$ cat src/rtl/ternary_dot_seq.sv
// ternary_dot_seq: streams activation/ternary-weight pairs through one registered MAC lane
// and returns the dot product together with non-zero and skip counts.
module ternary_dot_seq #(
  parameter int ACT_BITS = 16,
  parameter int ACC_BITS = 32,
  parameter int MAX_LEN  = 255,
  parameter int LEN_W    = $clog2(MAX_LEN + 1)
) (
  input  logic                clk,
  input  logic                rst_n,
  input  logic                start,
  input  logic [LEN_W-1:0]    len,
  input  logic                abort,
  output logic                busy,
  input  logic                in_valid,
  output logic                in_ready,
  input  logic [ACT_BITS-1:0] in_act,
  input  logic [1:0]          in_weight,
  output logic                mac_enable,
  output logic [ACT_BITS-1:0] mac_activation,
  output logic [1:0]          mac_weight,
  output logic [ACC_BITS-1:0] mac_acc_in,
  input  logic [ACC_BITS-1:0] mac_acc_out,
  output logic                res_valid,
  input  logic                res_ready,
  output logic [ACC_BITS-1:0] res_data,
  output logic [LEN_W-1:0]    res_nz,
  output logic [LEN_W-1:0]    res_skip,
  output logic                err
);
  localparam logic [1:0] IDLE  = 2'd0;
  localparam logic [1:0] RUN   = 2'd1;
  localparam logic [1:0] DRAIN = 2'd2;
  localparam logic [1:0] OUT   = 2'd3;
  localparam logic [LEN_W-1:0] MAX_L = LEN_W'(MAX_LEN);

  logic [1:0]          state_q, state_d;
  logic [LEN_W-1:0]    len_q, len_d, elem_q, elem_d, nz_q, nz_d, skip_q, skip_d;
  logic [LEN_W-1:0]    res_nz_q, res_nz_d, res_skip_q, res_skip_d;
  logic [ACC_BITS-1:0] res_q, res_d;
  logic                err_q, err_d;
  logic                acc, nzw, bad, first, last;
  logic [LEN_W-1:0]    len_sat;

  assign len_sat  = len > MAX_L ? MAX_L : len;
  assign in_ready = state_q == RUN;
  assign acc      = in_ready && in_valid && !abort;
  assign nzw      = in_weight == 2'b00 || in_weight == 2'b10;
  assign bad      = in_weight == 2'b11;
  assign first    = elem_q == '0;
  assign last     = elem_q == len_q - LEN_W'(1);

  // The first element always fires the MAC with a zero seed so stale lane state never leaks in.
  assign mac_enable     = acc && (first || nzw);
  assign mac_activation = acc ? in_act : '0;
  assign mac_weight     = acc && !bad ? in_weight : 2'b01;
  assign mac_acc_in     = acc && !first ? mac_acc_out : '0;

  assign busy      = state_q != IDLE;
  assign res_valid = state_q == OUT;
  assign res_data  = res_q;
  assign res_nz    = res_nz_q;
  assign res_skip  = res_skip_q;
  assign err       = err_q;

  always_comb begin
    state_d    = state_q;
    len_d      = len_q;
    elem_d     = elem_q;
    nz_d       = nz_q;
    skip_d     = skip_q;
    err_d      = err_q;
    res_d      = res_q;
    res_nz_d   = res_nz_q;
    res_skip_d = res_skip_q;
    if (abort && state_q != IDLE) begin
      state_d = IDLE;
    end else begin
      case (state_q)
        IDLE: if (start) begin
          len_d      = len_sat;
          elem_d     = '0;
          nz_d       = '0;
          skip_d     = '0;
          err_d      = 1'b0;
          res_d      = '0;
          res_nz_d   = '0;
          res_skip_d = '0;
          state_d    = len_sat == '0 ? OUT : RUN;
        end
        RUN: if (acc) begin
          elem_d  = elem_q + LEN_W'(1);
          nz_d    = nz_q + LEN_W'(nzw);
          skip_d  = skip_q + LEN_W'(!nzw);
          err_d   = err_q | bad;
          state_d = last ? DRAIN : RUN;
        end
        DRAIN: begin
          res_d      = mac_acc_out;
          res_nz_d   = nz_q;
          res_skip_d = skip_q;
          state_d    = OUT;
        end
        default: state_d = res_ready ? IDLE : OUT;
      endcase
    end
  end

  always_ff @(posedge clk or negedge rst_n) begin
    if (!rst_n) begin
      state_q    <= IDLE;
      len_q      <= '0;
      elem_q     <= '0;
      nz_q       <= '0;
      skip_q     <= '0;
      err_q      <= 1'b0;
      res_q      <= '0;
      res_nz_q   <= '0;
      res_skip_q <= '0;
    end else begin
      state_q    <= state_d;
      len_q      <= len_d;
      elem_q     <= elem_d;
      nz_q       <= nz_d;
      skip_q     <= skip_d;
      err_q      <= err_d;
      res_q      <= res_d;
      res_nz_q   <= res_nz_d;
      res_skip_q <= res_skip_d;
    end
  end
endmodule
$ cat config.mk
export PLATFORM = asap7
export DESIGN_NAME = ternary_dot_seq
export DESIGN_NICKNAME = d
export VERILOG_FILES = /design/src/rtl/ternary_dot_seq.sv
export SDC_FILE = /design/constraint.sdc
export NUM_CORES = 1
export LEC_CHECK = 0
export CORE_UTILIZATION = 40
export CORNER = TC
export DETAILED_ROUTE_END_ITERATION = 6
export DONT_BUFFER_PORTS = 1
export GPL_ROUTABILITY_DRIVEN = 0
export PLACE_DENSITY_LB_ADDON = 0.1
export SLEW_MARGIN = 20
export SYNTH_ARGS = -nofsm -noshare
export SYNTH_HDL_FRONTEND = slang
export SYNTH_SLANG_ARGS = --single-unit
$ cat constraint.sdc
# times in ps, capacitances in fF
create_clock -name clk -period 290 [get_ports clk]
set_clock_uncertainty 20 [all_clocks]
set_input_delay 0 -clock clk [delete_from_list [all_inputs] [get_ports clk]]
set_output_delay 0 -clock clk [all_outputs]
set_load 2 [all_outputs]
; ---- Word-level counts from Yosys, hierarchy flattened
; Cells that the tools add are included.
[totals]
regBits = 83
wordCells = 72
inputBits = 64
out_inout_bits = 103
[op_classes]
n_reduce_logical = 23
bitwise_logic = 2
addsub = 4
eq_ne = 10
mux = 24
[op_table]
columns = cell, count
row1 = 8-bit one-hot mux with 2 select lines, 5
row2 = 32-bit two-way mux, 2
row3 = 32-bit one-hot mux with 2 select lines, 1
row4 = 8-bit two-way mux, 4
row5 = 8-bit by 1-bit adder with 8-bit output, 2
row6 = 8-bit zero test, 2
row7 = 16-bit two-way mux, 1
row8 = 2-bit two-way mux, 7
row9 = "8-bit by 1-bit adder with 8-bit output, second input constant", 1
row10 = "2-bit == test, second input constant", 4
row11 = 8-bit == test, 1
row12 = "8-bit by 1-bit subtractor with 8-bit output, second input constant", 1
row13 = 1-bit logical AND, 6
row14 = 2-bit one-hot mux with 3 select lines, 1
row15 = 3-bit AND reduction, 2
row16 = 2-bit nonzero test, 3
row17 = 1-bit zero test, 4
row18 = 2-bit zero test, 2
row19 = 4-bit AND reduction, 1
row20 = "3-bit by 1-bit inequality test with 1-bit output, second input constant", 1
row21 = "3-bit inequality test, second input constant", 1
row22 = "2-bit by 1-bit == test with 1-bit output, second input constant", 1
row23 = 1-bit logical OR, 2
row24 = 1-bit two-way mux, 2
row25 = 6 further kinds, 6

; ---- Logic depth before layout (Yosys ltp)
; Gate-level depths: netlist of run 1.
[logic_depth]
word_depth = 6
ltp_mapped = 7
mapped_depth_nobuf = 5

; ---- Worst setup path before layout of run 1
; No wires, ideal clock.
[synth_path]
path_kind = flip-flop to flip-flop
startpoint = register elem_q[4]
endpoint = register state_q[1]
path_stages_with_launch = 6
slack_ps = 15.6
t_arrival_ps = 235.6
setup_ps = 18.8
path_buffers = 0
period_less_slack_ps = 274.4
t_required_ps = 251.2
cell_sequence = DFFASRHQNx1 XOR2x1 AND4x1 AO211x2 AND5x1 OA21x2
[synth_via]
elab_chain_cells = 5
[synth_rtl]
columns = item, line
row1 = "start, declared", 38  ; logic [LEN_W-1:0] len_q, len_d, elem_q, elem_d, nz_q, nz_d, skip_q, skip_d;
row2 = "start signal, assigned", 123  ; elem_q <= elem_d;
row3 = 8-bit == test, 51  ; assign last = elem_q == len_q - LEN_W'(1);
row4 = 2-bit two-way mux, 96  ; state_d = last ? DRAIN : RUN;
row5 = 2-bit two-way mux, 91  ; RUN: if (acc) begin
row6 = 2-bit one-hot mux with 3 select lines, 79  ; case (state_q)
row7 = 2-bit two-way mux, 76  ; if (abort && state_q != IDLE) begin
row8 = "end signal, assigned", 121  ; state_q <= state_d;
row9 = "end, declared", 37  ; logic [1:0] state_q, state_d;
; No other way between the ends. The select of a mux whose other input is x is not followed.
; A chain may end at the register's enable or synchronous reset.

; ---- Worst setup path in the final report of run 1
[layout_path]
startpoint = register state_q[0]
endpoint = output port mac_acc_in[6]
[layout_via]
elab_chain_cells = 5
[layout_rtl]
columns = item, line
row1 = 2-bit by 1-bit == test with 1-bit output, 46  ; assign in_ready = state_q == RUN;
row2 = net in_ready, 16  ; output logic in_ready,
row3 = 1-bit logical AND (2 in a row), 47  ; assign acc = in_ready && in_valid && !abort;
row4 = 1-bit logical AND, 57  ; assign mac_acc_in = acc && !first ? mac_acc_out : '0;
row5 = 32-bit two-way mux, 57
row6 = "end, declared", 22  ; output logic [ACC_BITS-1:0] mac_acc_in,
; The timed path passes the listed nets, and every way through them passes these cells.

==> summary by stage, run 1 <==
STA
The period utilization is 110%. The number of failing hold endpoints at the final stage is 9. The worst slew slack as a fraction of its limit is 50.3%.

Summed over all failing endpoints, the final setup total negative slack is -1146 ps. Setup repair after global routing could not meet its margin everywhere. Subtracting the final worst setup slack from the clock period gives roughly 320 ps. The smallest setup slack after layout is -27.7 ps. Setup violations remaining at the end of the flow were counted as 58. The transition time at the pin with the least slew margin is ~160 ps. The max-slew violation total from the final report is 0. The top achievable clock speed is ~3100 MHz. The worst hold margin is -93.9 ps.

Placed design
OpenSTA, run right after detailed placement, puts the worst setup slack at 0.585 ps. After detailed placement, the total cell area comes to 71.4 µm². Buffers placed on the I/O ports in this run total 0. The HPWL after detailed placement is around 1.0 mm.

Including well taps, the total number of placed cells is 606.

Global route
The wire length of the first global-routing pass is around 2.5 mm. Entering global routing, the biggest net connects between 80 and 90 pins. The remaining global-route overflow is 0. The number of global-route vias before repair was about 4,900. Global routing consumed, over all layers together, between 9 and 10% of the routing resources.

Setup path
For the worst setup path, the data arrival time is 298 ps. In this run the critical register-to-register path is launched from state_q[0]$_DFFE_PN0P_. Of all nets on the critical path, the largest fanout is 26.

The endpoint identified for the worst register-to-register timing path is elem_q[5]$_DFFE_PN0P_. STA classifies the critical path endpoint as a primary output. In this run the register-to-register setup slack is -21 ps.

The launching element of the worst setup path is state_q[0]$_DFFE_PN0P_. The worst setup path category is reg -> out. The data required time at the worst endpoint is 270 ps.

STA classifies the critical path startpoint as a flip-flop. Counting cells, the worst reg-to-reg path comes to 8.

Min path
In this run the most critical hold path is launched from in_valid. The worst hold path terminates at state_q[0]$_DFFE_PN0P_. In this run the worst hold path is classified as in -> reg. The cell depth of the worst hold path is 1.

Clock tree
The tree is rooted in a BUFx4. The clock net in this run drives a total of 83 sinks. The clock tree from TritonCTS is done. The number of clock buffers added by TritonCTS is 9.

The worst-skew pair later-pin latency is about 65 ps. The clock transition time at the flip-flop clock pins of the worst setup and hold paths is ~24 ps. The maximum count of clock buffers along a single path is 2. The H-tree depth is 3.

Die
The number of placement rows is 47. The total core area is between 150 and 200 µm². During I/O placement, the number of pins put on the boundary was 167. The starting density of the core is ~40%. The die span in x is 14.8 µm. The die covers 219 µm². From bottom edge to top edge, the die measures approximately 15 µm.

Detailed routing
The number of DRC markers after the initial detailed-route iteration is roughly 180. The post-route DRC violation count is 0. In the routed layout, each cell is associated on average with a via count of between 6 and 7. The vias after detailed routing is about 6,000.

After detailed routing, the average wire length per cell comes to 2.06 µm. The detailed-route wire length is about 1.9 mm. Once detail routing completed, the nets flagged for antenna violations numbered 0. For this run, the detailed router's first-pass iteration total came to 4.

Synth
The prevailing post-synth register cell is DFFASRHQNx1. The warning count from the yosys run is 1. A synthesized cell averages 0.150 µm². Summed over all instances, the cell type with the most area after synthesis is DFFASRHQNx1. The synthesized design contains between 80 and 90 register bits. Synthesis handed over a netlist of between 400 and 500 instances. Ranked by total cell area, the synthesized netlist is headed by DFFASRHQNx1, AO22x2, AND3x1, INVx1, AND2x2. Of the synthesized area, sequential elements account for between 40% and 50%. After synthesis, the netlist uses 42 different library cells. The fraction of synthesis flops using an asynchronous set or reset pin is 100%. In this run the biggest area consumer among cell types represents between 40% and 50% of the synthesized area.

The post-synth design cell area is around 65 µm².

Cells and area
The number of inserted diodes is 0. The number of nets at the end of the flow is 872. The relative area change from synthesis to final layout is 48.0%.

Cells with a size suffix above 1 make up 58.3% of the layout. The final cell count without fillers is slightly above 900. The area used by sequential logic in the layout is about 31 µm². The number of fill cells is a little under 800. The footprint of the multi-input gates is slightly above 30 µm². The design area is ~97 µm².

Run status
The final reports fail on hold timing, setup timing. The flow ran to the end, but the final reports show violations.

Power and ir drop
Summed over all cells, the static leakage comes to 77.0 nW. VDD sags by at most 3.45 mV. The power density over the cells is roughly 11,000 mW/mm².

Run
The number of maximum-capacitance constraint violations is 0.
## kinds of logic (layout without fill, tap and decap cells)
kind of cell,count (synthesis),in the layout,synth area share (%)
flops,83,83,48.1
compound gates,90,90,17.8
simple gates,143,144,21.1
buf+inv,104,396,8.96
xor+xnor,16,16,3.99
other cells,1,83,0.0669
## per-layer routing
| metal | wire length [µm] | up-vias | global-route usage (%) |
|---|---|---|---|
| M1 | - | 2129 | - |
| M2 | 658 | 3130 | 21.1 |
| M3 | 867 | 475 | 17.3 |
| M4 | 242 | 102 | 3.19 |
| M5 | 97 | 0 | 3.38 |
| M6 | 0 | 0 | 0 |
| M7 | 0 | - | 0 |
## synthesized netlist by cell type, drive strengths merged (8+ instances only)
master and count:
NAND2 10, OR3 8, BUF 31, AND4 8
AND3 50, OAI22 9, AND2 33, AO22 42
XNOR2 11, NOR2 12, DFFASRHQN 83, AO21 19
INV 73
## metrics by stage
step | hold WS [ps] | utilization [%] | total power (W)
finish | -93.9 | 59.9 | 0.00105
global route | -99.1 | 59.9 | 0.00109
CTS | -96.2 | 52.7 | 0.000987
detailed placement | -39.7 | 44.1 | 0.000693
global placement | -39.6 | 44.1 | 0.000687
floorplan | -41.2 | - | 0.000648
## state kept, by name, indices dropped and copies added (netlist names)
| name | count |
|---|---|
| state_q | 2 |
| res_skip | 8 |
| res_nz | 8 |
| elem_q | 8 |
| err | 1 |
| skip_q | 8 |
| len_q | 8 |
| res_data | 32 |
| nz_q | 8 |
## worst max-delay path, stage by stage (launching register included)
cell         delay, ps
DFFASRHQNx1         65
BUFx3               27
INVx3               11
AND2x4              25
AND3x4              35
BUFx16f             24
AND3x2              37
## timing repair
action,CTS,global route
endpoints found under the setup margin,70,112
cloned,1,1
pin swaps,0,7
setup buffers,13,3
hold buffers,129,142
hold endpoints to repair,195,70
## final cells by class
| cell class | count | area share, % |
|---|---|---|
| sequential | 83 | 32.5 |
| multi-input combinational | 250 | 31.1 |
| timing repair buffer | 308 | 24.8 |
| tie | 83 | 3.75 |
| inverter | 73 | 3.34 |
| tap | 94 | 2.83 |
| clock buffer | 12 | 1.42 |
| clock inverter | 3 | 0.271 |
## cell usage in the layout (no fill, tap or decap), types with 2 or more instances in the layout
| master | instances |
|---|---|
| DFFASRHQNx1 | 83 |
| AOI21x1 | 4 |
| AND3x4 | 9 |
| AND4x1 | 7 |
| AO22x2 | 41 |
| OA211x2 | 3 |
| AND3x1 | 13 |
| OR5x1 | 5 |
| OA21x2 | 5 |
| AND3x2 | 28 |
| OAI22x1 | 9 |
| TIEHIx1 | 83 |
| OR3x1 | 7 |
| XNOR2x2 | 9 |
| OAI21x1 | 4 |
| NAND2x1 | 7 |
| INVx3 | 2 |
| BUFx8 | 3 |
| NOR3x1 | 3 |
| NOR2x1 | 11 |
| BUFx3 | 37 |
| NAND2x2 | 3 |
| INVx1 | 71 |
| BUFx4 | 9 |
| AND2x4 | 6 |
| OR4x1 | 4 |
| AO21x1 | 19 |
| BUFx6f | 2 |
| XNOR2x1 | 2 |
| AND5x1 | 3 |
| BUFx12f | 2 |
| BUFx2 | 265 |
| AND5x2 | 2 |
| OR2x2 | 3 |
| XOR2x2 | 4 |
| AND2x2 | 27 |
## where the power goes
group | internal, W | switching, W | total (W)
logic | 0.000277 | 0.000268 | 0.000545
clock network | 0.0000904 | 0.000117 | 0.000207
registers | 0.000265 | 0.0000330 | 0.000298
total | 0.000633 | 0.000417 | 0.00105
## worst max-delay path by stage
stage / slack (ps) / endpoint
floorplan: 16 / state_q[1]$_DFFE_PN0P_
detailed placement: 0.6 / elem_q[0]$_DFFE_PN0P_
global route: -38 / mac_acc_in[16]
CTS: -24 / mac_acc_in[12]
finish: -28 / mac_acc_in[6]
global placement: 4 / res_data[0]$_DFFE_PN0P_
Power figures use the tool's default switching activity.
==> run 2: changes to the inputs <==
clock period = 330 ps   (was 290 ps; I/O delays follow)
==> run 2 against run 1 <==
  * The flow finishes with violations (hold timing)
  * Worst setup slack better by 32 ps
  * Global-route usage is 0.57 points lower
  * Non-clock buffer count decreased by 26
  * Combinational power fell by 23%
  * Critical path depth did not move
  * Clock power down 11%
  * Via count down 2.5%
  * Highest routed layer unchanged
==> summary by stage, run 2 (same netlist as run 1, synthesis figures left out) <==
Run status
The flow ran to the end, but the final reports show violations. The final reports fail on hold timing.

Setup path
By startpoint and endpoint, the worst setup path is classified as reg -> reg. The kind of start point of the critical path is a flip-flop. The largest fanout on the critical path is just over 40. The nature of the critical path endpoint is a flip-flop. The worst endpoint data arrival time is roughly 350 ps. STA puts the critical path data required time at roughly 360 ps.

Placed design
The placed instance count is ~600. The post-place setup slack is 29.4 ps. The quantity of I/O buffers inserted on ports is 0. The HPWL after detailed placement is about 1 mm.

Detailed routing
For this block, the routed nets add up to 1.80 mm of wire. The first routing iteration left 128 violations. After detailed routing, the number of vias per cell comes to 6.47. The mean routed wirelength per cell is a little over 2 µm. The total length of routed M4 wires is 230 µm. The count of nets left with antenna violations after detail routing is 0. In the routed design, unresolved DRC markers number 0. In the final routing, the length of wire on M2 measures between 600 and 700 µm. Detailed routing placed a total of 862 µm of wire on M3. The detailed-routing iteration count for the pre-antenna-repair pass is 3.

Signal routing reaches up to M5. For this block, the via count after detailed routing is between 5,000 and 6,000.

Global route
The total track usage is under 10%. For this run the aggregate overflow at the end of global routing stands at 0. The wire length of the first global-routing pass is 2.35 mm. The number of global-route vias before repair came to 4,625. Entering global routing, the biggest net connects 84 pins.

Clock tree
The clock reaches the later pin of the worst-skew pair after 64 ps. The clock root buffer is BUFx4. The longest clock path from root to sink contains 2 buffers. Clock-pin slew was measured on the worst setup and hold paths at between 20 and 25 ps.

The number of clock buffers inserted by TritonCTS is 9. For this design, the sink count on the clock tree is 83. The H-tree generated during clock tree synthesis spans 3 levels.

TritonCTS built the clock tree.

Power and ir drop
The total chip power is around 0.0009 W. For this design the ratio of total power to cell area is between 9000 and 10,000 mW/mm². VDD sags by at most ~3.1 mV.

In this run switching power makes up roughly 40% of total power. The share of total power dissipated in combinational logic is between 40% and 50%. The net switching component of the power is 0.000352 W. The share of total power in sequential cells is 31.3%. The analysis attributes to cell leakage a power of 69.8 nW. Cell internal power was estimated by the tool at 0.000524 W. The clock share of power is between 20% and 30%.

STA
After routing, the total negative slack on setup checks comes to 0 ps. The transition time at the pin with the least slew margin is ~160 ps. The top achievable clock speed is approximately 3000 MHz. The final critical path takes up between 90% and 100% of the cycle.

The max-slew violation total from the final report was 0. Setup violations remaining at the end of the flow were counted as 0. Counting I/O delays and the setup requirement, the final critical path takes 326 ps. Final hold analysis gives a worst-case slack of -0.141 ps. Headroom to the max-slew limit came out at around half. The number of failing hold endpoints at the final stage is 4. The smallest setup slack after layout is 4.33 ps.

Die
The die covers around 220 µm². The number of placement rows is 47. The top-level port count is 167. The core region is ~160 µm². The die span in x is between 10 and 15 µm. For this configuration, the core starts out at a cell density of about 40%. From bottom edge to top edge, the die measures 14.8 µm.

Cells and area
The final core area utilization is a little under three fifths. The register with the most flip-flops in the layout has 32 of them. From synthesis to final layout, the design area changed by 41.0%.

The library cell used most frequently in the layout, excluding fill and tap cells, is BUFx2. Leaving out fill and tap cells, the most frequent cells in the layout are BUFx2, DFFASRHQNx1, TIEHIx1. The final cell count without fillers is 880. The filler cells instantiated in the layout total 757. The number of antenna diodes in the final layout is 0. The post-route netlist has 52.0% of its cells at a drive strength greater than 1. The number of nets at the end of the flow is roughly 850.

Run
The number of maximum-capacitance constraint violations is 0.

Min path
The class of the worst hold path is in -> out.
-- run 2: area by class of cell --
| type | count | area (µm²) | area share, % |
|---|---|---|---|
| clock buffers | 13 | 1.44 | 1.56 |
| flip-flops and latches | 83 | 31.5 | 34.1 |
| well taps | 94 | 2.74 | 2.97 |
| repair buffers | 282 | 21.4 | 23.2 |
| tie cells | 83 | 3.63 | 3.93 |
| inverters | 73 | 3.22 | 3.49 |
| clock inverters | 3 | 0.248 | 0.269 |
| multi-input cells | 249 | 28.2 | 30.5 |
-- run 2: path summary, 6_finish.rpt --
check | depth (start not counted) | start | endpoint | slack, ps
worst max-delay path | 6 | state_q[1]$_DFFE_PN0P_ | res_data[27]$_DFFE_PN0P_ | 4
worst min-delay path | 1 | in_act[5] | mac_activation[5] | -0.1
worst max register to register | 6 | state_q[1]$_DFFE_PN0P_ | res_data[27]$_DFFE_PN0P_ | 4
worst min register to register | 1 | res_nz[7]$_DFFE_PN0P_ | res_nz[7]$_DFFE_PN0P_ | 37
max in group asynchronous | 6 | rst_n | res_skip[2]$_DFFE_PN0P_ | 231
min in group asynchronous | 6 | rst_n | res_data[15]$_DFFE_PN0P_ | 0.4
-- run 2: metal layers --
layer	GRT usage [%]	vias to the layer above
M7	0	-
M4	3.08	107
M3	16.7	451
M6	0	0
M1	-	2076
M5	3.19	0
M2	19.0	3056
-- run 2: through the flow --
step | area, µm² | hold slack, ps
after global placement | 70.2 | -39.6
after CTS | 81.5 | -68.2
final | 92.3 | -0.141
after global routing | 92.3 | 0.0312
after floorplan | 69.0 | -41.2
after detailed placement | 70.2 | -39.7
-- run 2: what timing repair did --
| action | in CTS | in global routing |
|---|---|---|
| endpoints found under the hold margin | 202 | 43 |
| setup buffers | 1 | 1 |
| pin swaps | 1 | 0 |
| setup endpoints to repair | 38 | 34 |
| gates cloned | 0 | 0 |
| hold buffers | 123 | 146 |
-- run 2: worst max-delay path: stages (launching register included) --
cell         delay [ps]
DFFASRHQNx1          67
BUFx6f               32
NAND2x2              20
OR2x2                40
AND2x4               40
AO22x2               37
BUFx2                19
-- run 2: power groups by stage --
| stage | Clock (W) | Combinational [W] | Sequential [W] |
|---|---|---|---|
| after global routing | 0.000197 | 0.000437 | 0.000278 |
| final | 0.000185 | 0.000417 | 0.000275 |
| after detailed placement | 0 | 0.000305 | 0.000281 |
| after CTS | 0.000189 | 0.000364 | 0.000274 |
| after floorplan | 0 | 0.000300 | 0.000270 |
| after global placement | 0 | 0.000301 | 0.000280 |
